### src/rtl/led_fade.sv
// led_fade: per-channel LED fade engine between an LED pattern source and the
// board LED pins. Each on/off request becomes a linear brightness ramp that is
// rendered by one shared free-running PWM counter.
//
// Ports:
//   clk      system clock, all logic on the rising edge
//   rst      asynchronous, active-high reset
//   led_in   [N_CH] requested LED state per channel (synchronous to clk)
//   bypass   1 = led_out follows led_in with no fading (quasi-static debug)
//   led_out  [N_CH] PWM-modulated LED drive, registered
//   busy     [N_CH] 1 while a channel is ramping (RISE or FALL), registered
module led_fade #(
    parameter int unsigned N_CH     = 2,
    parameter int unsigned PWM_BITS = 8,
    parameter int unsigned STEP_DIV = 100000
) (
    input  logic            clk,
    input  logic            rst,
    input  logic [N_CH-1:0] led_in,
    input  logic            bypass,
    output logic [N_CH-1:0] led_out,
    output logic [N_CH-1:0] busy
);

    localparam int unsigned PRE_W = (STEP_DIV > 1) ? $clog2(STEP_DIV) : 1;
    localparam logic [PWM_BITS-1:0] LVL_MAX = '1;
    localparam logic [PWM_BITS-1:0] LVL_MIN = '0;

    typedef enum logic [1:0] {
        ST_OFF  = 2'd0,
        ST_RISE = 2'd1,
        ST_ON   = 2'd2,
        ST_FALL = 2'd3
    } state_t;

    logic [N_CH-1:0]     led_q, led_d;
    logic [PRE_W-1:0]    pre_cnt_q, pre_cnt_d;
    logic [PWM_BITS-1:0] pwm_cnt_q, pwm_cnt_d;
    logic                step_tick_c;

    logic [PWM_BITS-1:0] level_q [N_CH];
    logic [PWM_BITS-1:0] level_d [N_CH];
    state_t              state_q [N_CH];
    state_t              state_d [N_CH];

    logic [N_CH-1:0]     led_out_q, led_out_d;
    logic [N_CH-1:0]     busy_q, busy_d;
    logic [N_CH-1:0]     rise_c, fall_c;

    assign led_out = led_out_q;
    assign busy    = busy_q;

    // Input stage, step prescaler and shared PWM counter.
    always_comb begin
        led_d       = led_in;
        step_tick_c = (pre_cnt_q == PRE_W'(STEP_DIV - 1));
        pre_cnt_d   = step_tick_c ? '0 : pre_cnt_q + PRE_W'(1);
        pwm_cnt_d   = pwm_cnt_q + PWM_BITS'(1);
    end

    // Per-channel ramp state machine, PWM compare and bypass snapping.
    always_comb begin
        for (int unsigned i = 0; i < N_CH; i++) begin
            level_d[i]   = level_q[i];
            state_d[i]   = state_q[i];
            rise_c[i]    = 1'b0;
            fall_c[i]    = 1'b0;
            led_out_d[i] = 1'b0;
            busy_d[i]    = 1'b0;
        end

        for (int unsigned i = 0; i < N_CH; i++) begin
            if (bypass) begin
                // Keep level/state consistent with the raw pattern so fading
                // resumes glitch-free when bypass is released.
                level_d[i]   = led_q[i] ? LVL_MAX : LVL_MIN;
                state_d[i]   = led_q[i] ? ST_ON : ST_OFF;
                led_out_d[i] = led_q[i];
                busy_d[i]    = 1'b0;
            end else begin
                // Direction for this cycle; a reversal takes effect on the
                // same tick it coincides with.
                case (state_q[i])
                    ST_OFF:  rise_c[i] = led_q[i];
                    ST_RISE: begin
                        rise_c[i] = led_q[i];
                        fall_c[i] = ~led_q[i];
                    end
                    ST_ON:   fall_c[i] = ~led_q[i];
                    ST_FALL: begin
                        rise_c[i] = led_q[i];
                        fall_c[i] = ~led_q[i];
                    end
                    default: begin
                        rise_c[i] = 1'b0;
                        fall_c[i] = 1'b0;
                    end
                endcase

                if (rise_c[i]) begin
                    state_d[i] = ST_RISE;
                    if (step_tick_c && (level_q[i] != LVL_MAX)) begin
                        level_d[i] = level_q[i] + PWM_BITS'(1);
                    end
                    if (level_d[i] == LVL_MAX) begin
                        state_d[i] = ST_ON;
                    end
                end else if (fall_c[i]) begin
                    state_d[i] = ST_FALL;
                    if (step_tick_c && (level_q[i] != LVL_MIN)) begin
                        level_d[i] = level_q[i] - PWM_BITS'(1);
                    end
                    if (level_d[i] == LVL_MIN) begin
                        state_d[i] = ST_OFF;
                    end
                end

                // MAX is forced fully on; otherwise duty is level/2^PWM_BITS.
                led_out_d[i] = (level_q[i] == LVL_MAX) || (level_q[i] > pwm_cnt_q);
                busy_d[i]    = (state_d[i] == ST_RISE) || (state_d[i] == ST_FALL);
            end
        end
    end

    // State registers.
    always_ff @(posedge clk or posedge rst) begin
        if (rst) begin
            led_q     <= '0;
            pre_cnt_q <= '0;
            pwm_cnt_q <= '0;
            led_out_q <= '0;
            busy_q    <= '0;
            for (int unsigned i = 0; i < N_CH; i++) begin
                level_q[i] <= '0;
                state_q[i] <= ST_OFF;
            end
        end else begin
            led_q     <= led_d;
            pre_cnt_q <= pre_cnt_d;
            pwm_cnt_q <= pwm_cnt_d;
            led_out_q <= led_out_d;
            busy_q    <= busy_d;
            for (int unsigned i = 0; i < N_CH; i++) begin
                level_q[i] <= level_d[i];
                state_q[i] <= state_d[i];
            end
        end
    end

endmodule

### config.mk
export PLATFORM = ihp-sg13g2
export DESIGN_NAME = led_fade
export DESIGN_NICKNAME = d
export VERILOG_FILES = /design/src/rtl/led_fade.sv
export SDC_FILE = /design/constraint.sdc
export NUM_CORES = 1
export LEC_CHECK = 0
export BUFFER_PORTS_ARGS = -buffer_cell sg13g2_buf_2
export CAP_MARGIN = 20
export CORE_ASPECT_RATIO = 1.25
export CORE_UTILIZATION = 55
export CTS_CLUSTER_DIAMETER = 30
export DETAILED_ROUTE_END_ITERATION = 16
export MAX_ROUTING_LAYER = Metal4
export PLACE_DENSITY = 0.78
export SLEW_MARGIN = 10
export SYNTH_ARGS = -nofsm -noshare
export SYNTH_HDL_FRONTEND = slang
export SYNTH_SLANG_ARGS = --single-unit
### constraint.sdc
create_clock -name clk -period 3.2 [get_ports clk]
set_input_delay 0.64 -clock clk [delete_from_list [all_inputs] [get_ports clk]]
set_output_delay 0.64 -clock clk [all_outputs]
set_load 0.03 [all_outputs]
==> results of run 1 <==
worst max path at each step:
stage                 startpoint           to  slack, ps  depth (start not counted)
floorplan                    rst   led_out[0]       1500                          1
global placement          bypass   level_q[0]       1500                          7
detailed placement  pre_cnt_q[7]  level_q[15]       1440                          8
CTS                 pre_cnt_q[7]  level_q[15]       1420                          8
global route        pre_cnt_q[7]  level_q[15]       1270                          8
finish              pre_cnt_q[7]  level_q[15]       1380                          8
layout make-up:
cell class | count | area [um^2] | share of cell area, %
Multi-Input combinational cell | 294 | 3020 | 50.6
Sequential cell | 49 | 2400 | 40.2
Timing Repair Buffer | 29 | 227 | 3.80
Inverter | 27 | 152 | 2.55
Clock buffer | 9 | 131 | 2.19
Clock inverter | 7 | 38.1 | 0.638
flip-flops by register name, summed over array words and instances (netlist names):
signal,count
led_out,2
level_q,16
state_q,4
pre_cnt_q,17
led_q,2
pwm_cnt_q,8
metrics by stage:
step | instance area [um^2] | hold WS, ps
6_report | 5970 | 281
5_1_grt | 5970 | 296
4_1_cts | 5970 | 285
3_5_place_dp | 5800 | 272
3_3_place_gp | 5800 | 269
2_1_floorplan | 5760 | 259
critical path, cell delays in order (launching register included):
cell and delay, ps:
dfrbpq_1 220, nor2b_2 130, nand4_1 350, nor3_2 270, buf_1 210, buf_1 140, nand3_1 80, a221oi_1 180
a21o_1 120
power groups by stage:
stage	Sequential [mW]	Clock [mW]	Combinational (mW)
after detailed placement	0.888	0	0.158
after global placement	0.888	0	0.156
final	0.879	0.248	0.161
after global routing	0.882	0.275	0.181
after floorplan	0.881	0	0.125
after CTS	0.878	0.257	0.159
cells in the mapped netlist (2+ instances only):
master	n	area share, %
a22oi_1	11	2.1
and4_1	5	1.3
or2_1	6	0.94
dfrbpq_1	49	42
xnor2_1	21	5.3
and3_1	2	0.44
o21ai_1	28	4.4
mux2_1	4	1.3
a221oi_1	9	2.3
buf_1	11	1.4
nor4_2	3	1.1
nand2_1	33	4.2
nand2b_1	10	1.6
and2_1	13	2.0
a21oi_1	28	4.4
or3_1	2	0.44
inv_1	26	2.5
nor2b_1	5	0.79
buf_8	3	1.2
xor2_1	10	2.5
nand4_1	13	2.5
nor2_1	30	3.8
nand3_1	19	3.0
nor4_1	8	1.5
nor3_1	19	3.0
nor3_2	2	0.57
buf_2	2	0.31
nor2b_2	2	0.44
a21o_1	3	0.66
logic make-up after synthesis:
kind of cell / count (synthesis)
multiplexers: 5
flip-flops: 49
AND/OR/NAND/NOR: 177
buffers and inverters: 44
AO/OA/AOI/OAI: 81
XOR/XNOR: 31
per-layer routing:
metal	track usage, %	vias to the layer above
Metal1	-	1451
Metal2	22.0	1292
Metal3	10.9	154
Metal4	0.479	0
Metal5	-	-
==> results.json, run 1 <==
{
  "place.gp.congestion": 0.633,
  "clock_skew_ps": 9.33,
  "yosys_warnings": 1,
  "rows": 29,
  "post-route-period-util_pct": 56.8,
  "cp_max_fo": 6,
  "synth_cell_types": 39,
  "hold_path_depth": 1,
  "syn_inst": 387,
  "cts_resized": 0,
  "drc": 0,
  "wl_metal4_um": 763,
  "diodes": 0,
  "vdd_drop_max_uv": 2090,
  "io_buffers": 8,
  "synth_flop_cell": "dfrbpq_1",
  "cts-root-buf": "buf_4",
  "area_delta_synth_final_pct": 3.68,
  "status": "completed",
  "fin_total_pwr_mw": 1.29,
  "track_usage_pct": 11.1,
  "insertion_delay_ps": 250,
  "htreeDepth": 3,
  "worst_slew_pin_slew_ps": 459,
  "fin_tns_setup_ps": 0,
  "wl_per_cell_um": 24.3,
  "r2r_slack_ps": 1380,
  "clock_sinks": 49,
  "grt_pass1_wl_um": 16900,
  "drt-initial-drc-count": 417,
  "seqPwrFrac_pct": 68.2,
  "clkPwrFrac_pct": 19.3,
  "cp-end-kind": "flop",
  "yosys-mux-area-fraction_pct": 1.61,
  "dp_slack_ps": 1440,
  "dr.pass1.iters": 4,
  "tritoncts": "built",
  "r2r_end": "level_q[15]",
  "r2r_cells": 8,
  "synth_compound_area_share_pct": 14.3,
  "relSlewSlack_pct": 81.7,
  "finalCriticalPeriod_ps": 1820,
  "fmax_mhz": 551,
  "die_w_um": 127,
  "avgSynthCellArea_um2": 14.9,
  "place_hpwl_um": 7630,
  "routed_wl_um": 10100,
  "final_common_cell": "dfrbpq_1",
  "reg2reg_from": "pre_cnt_q[7]",
  "nNetsFinal": 415,
  "comb_power_share_pct": 12.5,
  "synth_area_um2": 5760,
  "setup_violations": 0,
  "wl_metal2_um": 5200,
  "synth_seq_cells": 49,
  "die-area_um2": 18900,
  "initial_core_util_pct": 57.6,
  "path_clk_slew_ps": 50,
  "layout.cells.most_common_list": "49 x dfrbpq_1, 33 x inv_1, 33 x nand2_1, 30 x nor2_1",
  "switchingPower_mw": 0.270,
  "p_int_mw": 1.02,
  "hp-class": "reg -> reg",
  "synthSimpleGateAreaFrac_pct": 28.8,
  "arrival_ps": 1940,
  "yosysSeqAreaShare_pct": 41.7,
  "postRouteAntennaNets": 0,
  "vias_per_cell": 6.98,
  "tap_cells": 0,
  "overflow": 0,
  "slew_violations": 0,
  "setup_slack_ps": 1380,
  "min_from": "pwm_cnt_q[3]",
  "start_kind": "flop",
  "route.vias.total": 2897,
  "first_global_vias": 2883,
  "io_pins": 9,
  "drv_fanout": 0,
  "rsz0062_at_grt": "no",
  "holdPathEnd": "pwm_cnt_q[3]",
  "sw_frac_of_total_pct": 20.9,
  "clockBufferDepth": 2,
  "top_layer_used": "Metal4",
  "utilization_pct": 59.7,
  "drive_above_1_share_pct": 7.71,
  "power_per_cell_area_nw_per_um2": 216,
  "fill_cells": 532,
  "cts_inserted_buffers": 9,
  "wl_metal3_um": 4110,
  "post-cts-setup-buffer-count": 0,
  "synthesis.nets": 392,
  "crit_type": "reg -> reg",
  "cp_data_required_time_ps": 3320,
  "antenna_found_initial": 0,
  "cts.hold.buffers_added": 0,
  "final_cells": 415,
  "dp.cells": 399,
  "chipHeight_um": 149,
  "hold_violations": 0,
  "synth_comb_area_leader": "simple AND/OR/NAND/NOR gates",
  "core_um2": 10000,
  "grt_max_degree": 9,
  "synth_xor_area_share_pct": 7.81,
  "p_leak_nw": 277,
  "cap_violations": 0
}
Power figures use the tool's default switching activity.
==> run 2: changes to the inputs <==
--- a/config.mk
+++ b/config.mk
@@ -5,6 +5,7 @@
 export SDC_FILE = /design/constraint.sdc
 export NUM_CORES = 1
 export LEC_CHECK = 0
+export ABC_AREA = 1
 export BUFFER_PORTS_ARGS = -buffer_cell sg13g2_buf_2
 export CAP_MARGIN = 20
 export CORE_ASPECT_RATIO = 1.25
@@ -12,7 +13,7 @@
 export CTS_CLUSTER_DIAMETER = 30
 export DETAILED_ROUTE_END_ITERATION = 16
 export MAX_ROUTING_LAYER = Metal4
-export PLACE_DENSITY = 0.78
+export PLACE_DENSITY = 0.81
 export SLEW_MARGIN = 10
 export SYNTH_ARGS = -nofsm -noshare
 export SYNTH_HDL_FRONTEND = slang
==> constraint.sdc (replaced) <==
create_clock -name clk -period 1.51 [get_ports clk]
set_input_delay 0.302 -clock clk [delete_from_list [all_inputs] [get_ports clk]]
set_output_delay 0.302 -clock clk [all_outputs]
set_load 0.03 [all_outputs]
==> run 2 against run 1 <==
Effect of this change:
- the run now ends with setup timing unresolved
- power rose by 130%
- critical path type unchanged
- die area down 5.7%
- final cell count is 21% higher
- routed wire length up 7.1%
- largest power group unchanged
- non-clock buffer count is 71 higher
- combinational power increased to 3.0 times the previous value
- clock power rose by 120%
- sequential share of layout area decreased by 2.4 points
- global-route usage grew 0.32 points
==> results.json, run 2 <==
{
  "final_cells": 502,
  "cts.hold.buffers_added": 0,
  "tap_cells": 0,
  "min_from": "led_in[0]",
  "synth_most_common_cell": "inv_1",
  "holdWs_ps": 157,
  "postRouteAntennaNets": 0,
  "drive_above_1_share_pct": 16.3,
  "worst_slew_pin_slew_ps": 322,
  "diodes": 0,
  "post-route-period-util_pct": 100,
  "regMostFlops": "pre_cnt_q",
  "r2r_end": "level_q[4]",
  "nNetsFinal": 502,
  "cp-end-kind": "flop",
  "fin_tns_setup_ps": -8.76,
  "yosysSeqAreaShare_pct": 45.1,
  "arrival_ps": 1610,
  "place.gp.congestion": 0.565,
  "largest_reg_flops": 17,
  "synth_top_area_cell": "dfrbpq_1",
  "io_pins": 9,
  "holdPathEnd": "led_q[0]",
  "relSlewSlack_pct": 87.2,
  "grt_pass1_wl_um": 17100,
  "fill_cells": 423,
  "stdcell_area_um2": 6410,
  "synthesis.nets": 396,
  "placed_area_um2": 5800,
  "antenna_found_initial": 0,
  "r2r_slack_ps": -5,
  "drc": 0,
  "critical_path.max_stage_delay_ps": 200,
  "vdd_drop_max_uv": 5060,
  "route.vias.total": 3087,
  "seqPwrFrac_pct": 65.5,
  "initial_core_util_pct": 57.5,
  "clkPwrFrac_pct": 18.3,
  "synth_cell_types": 25,
  "clockBufferDepth": 2,
  "status": "finished with violations",
  "core_um2": 9250,
  "finalCriticalPeriod_ps": 1510,
  "synth_area_um2": 5320,
  "final_common_cell": "buf_1",
  "setup_violations": 3,
  "die-area_um2": 17800,
  "hold_path_depth": 1,
  "crit_start": "pre_cnt_q[16]",
  "dp.cells": 447,
  "rows": 28,
  "comb_power_share_pct": 16.2,
  "synth_flop_cell": "dfrbpq_1",
  "synth_seq_cells": 49,
  "switchingPower_mw": 0.689,
  "netlist_top_cells_area": "dfrbpq_1 45%, nand2_1 7.6%, nor2_1 6.0%, inv_1 5.9%, a21oi_1 5.6%",
  "setup_slack_ps": -4.52,
  "cp_data_required_time_ps": 1610,
  "path_clk_slew_ps": 50,
  "cap_violations": 0,
  "worst_path_max_delay_cell": "dfrbpq_2",
  "crit_type": "reg -> reg",
  "reg2reg_from": "pre_cnt_q[16]",
  "clock_skew_ps": 6.95,
  "area_delta_synth_final_pct": 20.5,
  "track_usage_pct": 11.4,
  "synth_top_area_share_pct": 45.1,
  "p_int_mw": 2.25,
  "drv_fanout": 0,
  "yosys_warnings": 1,
  "cts-root-buf": "buf_4",
  "cts_inserted_buffers": 9,
  "violations": "setup timing",
  "p_leak_nw": 217,
  "sw_frac_of_total_pct": 23.5,
  "crit_chain": "nand2_1, inv_1, nand3_1, nor2_2, nand3_1, nor3_2, buf_2, buf_2, nand3_1, nand2_2, a21oi_2, o21ai_1, a22oi_1",
  "die_w_um": 123,
  "clock_sinks": 49,
  "cp_max_fo": 4,
  "r2r_cells": 13,
  "slew_violations": 0,
  "power_per_cell_area_nw_per_um2": 458,
  "drt-initial-drc-count": 267,
  "rsz0062_at_grt": "yes",
  "avgSynthCellArea_um2": 13.6,
  "layout.cells.most_common_list": "78 x buf_1, 64 x inv_1, 48 x nand2_1, 38 x nor2_1, 37 x dfrbpq_1",
  "syn_inst": 391,
  "overflow": 0,
  "top_regs": "pre_cnt_q (17), level_q (16), pwm_cnt_q (8)",
  "insertion_delay_ps": 230,
  "htreeDepth": 3,
  "wl_per_cell_um": 21.5,
  "hold_violations": 0,
  "fin_total_pwr_mw": 2.94,
  "first_global_vias": 2838,
  "start_kind": "flop",
  "fmax_mhz": 660,
  "io_buffers": 8,
  "routed_wl_um": 10800,
  "chipHeight_um": 145,
  "place_hpwl_um": 7600,
  "vias_per_cell": 6.15,
  "cpMostUsedCell": "nand3_1",
  "hp-class": "in -> reg",
  "yosys-top-cells-count": "58 x inv_1, 56 x nand2_1, 49 x dfrbpq_1",
  "grt_max_degree": 9,
  "tritoncts": "built",
  "dr.pass1.iters": 5
}
## run 2: changes by cell type after synthesis, moves of 5 or more
cell	change
or2_1	-6
a22oi_1	+7
nand2_1	+23
a21oi_1	+5
nor4_1	-6
nor2_1	+14
nand4_1	-8
and2_1	-12
xor2_1	-7
inv_1	+32
a221oi_1	-8
buf_1	-6
and4_1	-5
nand3_1	+8
## run 2: worst max path at each step
stage                          endpoint  slack (ps)  cells after the start
after CTS                    state_q[2]         -10                     11
after global placement       state_q[1]          40                     12
after detailed placement     state_q[2]         -70                     11
after global routing      pre_cnt_q[16]        -130                     15
after floorplan           pre_cnt_q[16]         -70                     13
final                        level_q[4]          -5                     13
## run 2: layout make-up
| class | instances | area [um^2] | share of cell area [%] |
|---|---|---|---|
| Timing Repair Buffer | 100 | 800 | 12.5 |
| Clock buffer | 9 | 131 | 2.04 |
| Inverter | 60 | 332 | 5.18 |
| Multi-Input combinational cell | 277 | 2690 | 41.9 |
| Sequential cell | 49 | 2420 | 37.8 |
| Clock inverter | 7 | 38.1 | 0.595 |
## run 2: per-layer routing
metal   up-vias  routed length (um)  GRT usage, %
Metal5        -                   0             -
Metal4        0                1270         0.967
Metal3      197                3830          10.8
Metal2     1340                5690          22.7
Metal1     1550                   -             -
## run 2: stage by stage
| step | util (%) | setup slack, ps |
|---|---|---|
| final | 69.3 | -4.52 |
| after detailed placement | 62.7 | -71.5 |
| after global routing | 69.3 | -128 |
| after floorplan | - | -67.9 |
| after CTS | 66.4 | -12.1 |
| after global placement | 62.7 | 35.3 |
## run 2: power groups by stage
stage | Clock [mW] | Sequential [mW] | Combinational (mW)
after floorplan | 0 | 1.92 | 0.302
after global placement | 0 | 1.93 | 0.428
after detailed placement | 0 | 1.94 | 0.440
after CTS | 0.551 | 1.91 | 0.444
after global routing | 0.605 | 1.93 | 0.528
final | 0.536 | 1.92 | 0.477
## run 2: cells by family (layout without fill, tap and decap cells)
logic type      count (synthesis)  count (layout)  share of synthesized area (%)
xor+xnor                       22              22                           6.00
compound gates                 79              79                           14.3
buf+inv                        65             176                           6.89
flops                          49              49                           45.1
simple gates                  176             176                           27.7
## run 2: timing repair
item                                    4_1_cts  5_1_grt
endpoints found under the setup margin       13       24
setup buffers                                22       21
resized for setup                             3       43
pin swaps                                     4       19
## run 2: worst max-delay path, delay by kind of cell (launching register included)
kind            cells  cell delay (ps)
simple gates        7              740
buf+inv             3              240
compound gates      3              200
flops               1              200
==> run 3: changes to the inputs <==
--- a/config.mk
+++ b/config.mk
@@ -9,11 +9,12 @@
 export BUFFER_PORTS_ARGS = -buffer_cell sg13g2_buf_2
 export CAP_MARGIN = 20
 export CORE_ASPECT_RATIO = 1.25
-export CORE_UTILIZATION = 55
+export CORE_UTILIZATION = 30
 export CTS_CLUSTER_DIAMETER = 30
 export DETAILED_ROUTE_END_ITERATION = 16
+export HOLD_SLACK_MARGIN = 0.05
 export MAX_ROUTING_LAYER = Metal4
-export PLACE_DENSITY = 0.81
+export PLACE_DENSITY = 0.5
 export SLEW_MARGIN = 10
 export SYNTH_ARGS = -nofsm -noshare
 export SYNTH_HDL_FRONTEND = slang
==> run 3 against run 2 <==
Effect of this change:
- the run still ends with setup timing unresolved
- flip-flop and latch count is the same
- combinational power grew 1%
- register-to-register slack is essentially flat
- largest cell class unchanged
==> results.json, run 3 (synthesis gave the netlist of run 2 again) <==
{
  "regMostFlops": "pre_cnt_q",
  "fin_tns_setup_ps": -20.6,
  "clock_skew_ps": 5.90,
  "rsz0062_at_grt": "yes",
  "arrival_ps": 1590,
  "fmax_mhz": 654,
  "cp_data_required_time_ps": 1570,
  "drt-initial-drc-count": 210,
  "r2r_slack_ps": -20,
  "clockBufferDepth": 2,
  "place.gp.congestion": 0.542,
  "crit_chain": "nand3_1, nor3_2, buf_2, buf_2, nand4_1, buf_1, xnor2_1, nor3_2, nand3_1, and2_1, nand2b_1",
  "finalCriticalPeriod_ps": 1530,
  "place_hpwl_um": 8310,
  "vias_per_cell": 5.90,
  "holdPathEnd": "led_q[1]",
  "overflow": 0,
  "critPathTopFamily": "simple AND/OR/NAND/NOR gates",
  "power_per_cell_area_nw_per_um2": 501,
  "wl_per_cell_um": 21.7,
  "io_buffers": 8,
  "rows": 39,
  "p_leak_nw": 715,
  "drv_fanout": 0,
  "nNetsFinal": 494,
  "r2r_cells": 11,
  "fill_cells": 1160,
  "worst_slew_pin_slew_ps": 320,
  "area_delta_synth_final_pct": 20.0,
  "largest_reg_flops": 17,
  "layout.cells.most_common_list": "71 x buf_1, 62 x inv_1, 50 x nand2_1, 43 x dfrbpq_1, 38 x nor2_1",
  "min_from": "led_in[1]",
  "tap_cells": 0,
  "die_w_um": 154,
  "path_clk_slew_ps": 30,
  "hold_path_depth": 1,
  "relSlewSlack_pct": 87.3,
  "first_global_vias": 2901,
  "r2r_end": "state_q[2]",
  "wl_metal3_um": 4140,
  "postRouteAntennaNets": 0,
  "wl_metal4_um": 694,
  "status": "finished with violations",
  "htreeDepth": 3,
  "violations": "setup timing",
  "drive_above_1_share_pct": 14.4,
  "top_regs": "pre_cnt_q (17), level_q (16), pwm_cnt_q (8)",
  "die-area_um2": 28300,
  "setup_violations": 2,
  "route.vias.total": 2917,
  "tritoncts": "built",
  "critical_path.max_stage_delay_ps": 180,
  "utilization_pct": 36.5,
  "track_usage_pct": 7.59,
  "placed_area_um2": 5920,
  "crit_type": "reg -> reg",
  "diodes": 0,
  "cts.hold.buffers_added": 0,
  "clock_sinks": 49,
  "io_pins": 9,
  "worst_path_max_delay_cell": "dfrbpq_1",
  "cts-root-buf": "buf_8",
  "stdcell_area_um2": 6380,
  "insertion_delay_ps": 180,
  "routed_wl_um": 10700,
  "final_common_cell": "buf_1",
  "chipHeight_um": 184,
  "post-route-period-util_pct": 101,
  "reg2reg_from": "pre_cnt_q[2]",
  "setup_slack_ps": -18.4,
  "fin_total_pwr_mw": 3.20,
  "antenna_found_initial": 0,
  "cp-end-kind": "flop",
  "vdd_drop_max_uv": 9210,
  "cap_violations": 0,
  "drc": 0,
  "hp-class": "in -> reg",
  "core_um2": 17500,
  "slew_violations": 0,
  "cts_inserted_buffers": 9,
  "grt_max_degree": 9,
  "initial_core_util_pct": 30.4,
  "wl_metal2_um": 5870,
  "hold_violations": 0,
  "cp_max_fo": 3,
  "grt_pass1_wl_um": 17400,
  "dr.pass1.iters": 4,
  "start_kind": "flop",
  "critPathBufInv": 3
}
-- run 3: cell types whose count changed in the layout (fill, tap and decap cells not counted), sizes merged --
cell / change
buf: -8
-- run 3: metal layers --
layer | part of all wire, % | track usage (%)
Metal5 | 0 | -
Metal4 | 6.5 | 0.178
Metal3 | 39 | 7.32
Metal2 | 55 | 15.3
-- run 3: layout make-up --
class	instances	area, um^2	area share [%]
multi-input combinational	277	2650	41.5
sequential	49	2410	37.8
timing repair buffer	92	735	11.5
inverter	60	336	5.26
clock buffer	9	212	3.32
clock inverter	7	38.1	0.597
-- run 3: metrics by stage --
| stage | instances | hold WS [ps] | worst slack, ps |
|---|---|---|---|
| CTS | 486 | 197 | -0.0988 |
| global placement | 468 | 274 | 13.6 |
| global route | 494 | 188 | -172 |
| detailed placement | 468 | 278 | -19.2 |
| floorplan | 391 | 244 | -67.9 |
| finish | 494 | 213 | -18.4 |
-- run 3: how the worst max path moves through the flow --
stage,start,endpoint,depth (start not counted)
CTS,pre_cnt_q[1],pre_cnt_q[16],14
global placement,pre_cnt_q[2],level_q[12],10
finish,pre_cnt_q[2],state_q[2],11
detailed placement,pre_cnt_q[2],state_q[1],11
global route,pre_cnt_q[2],state_q[2],11
floorplan,pre_cnt_q[0],pre_cnt_q[16],13
-- run 3: repair_timing --
action,CTS,global route
gates resized for setup,3,31
pin swaps,5,14
setup buffers,2,8
endpoints found under the setup margin,2,21
-- run 3: where the power goes --
part           total [mW]  switching (mW)  internal (mW)
Sequential           1.91          0.0639           1.85
Combinational       0.483           0.310          0.173
Clock               0.805           0.352          0.453
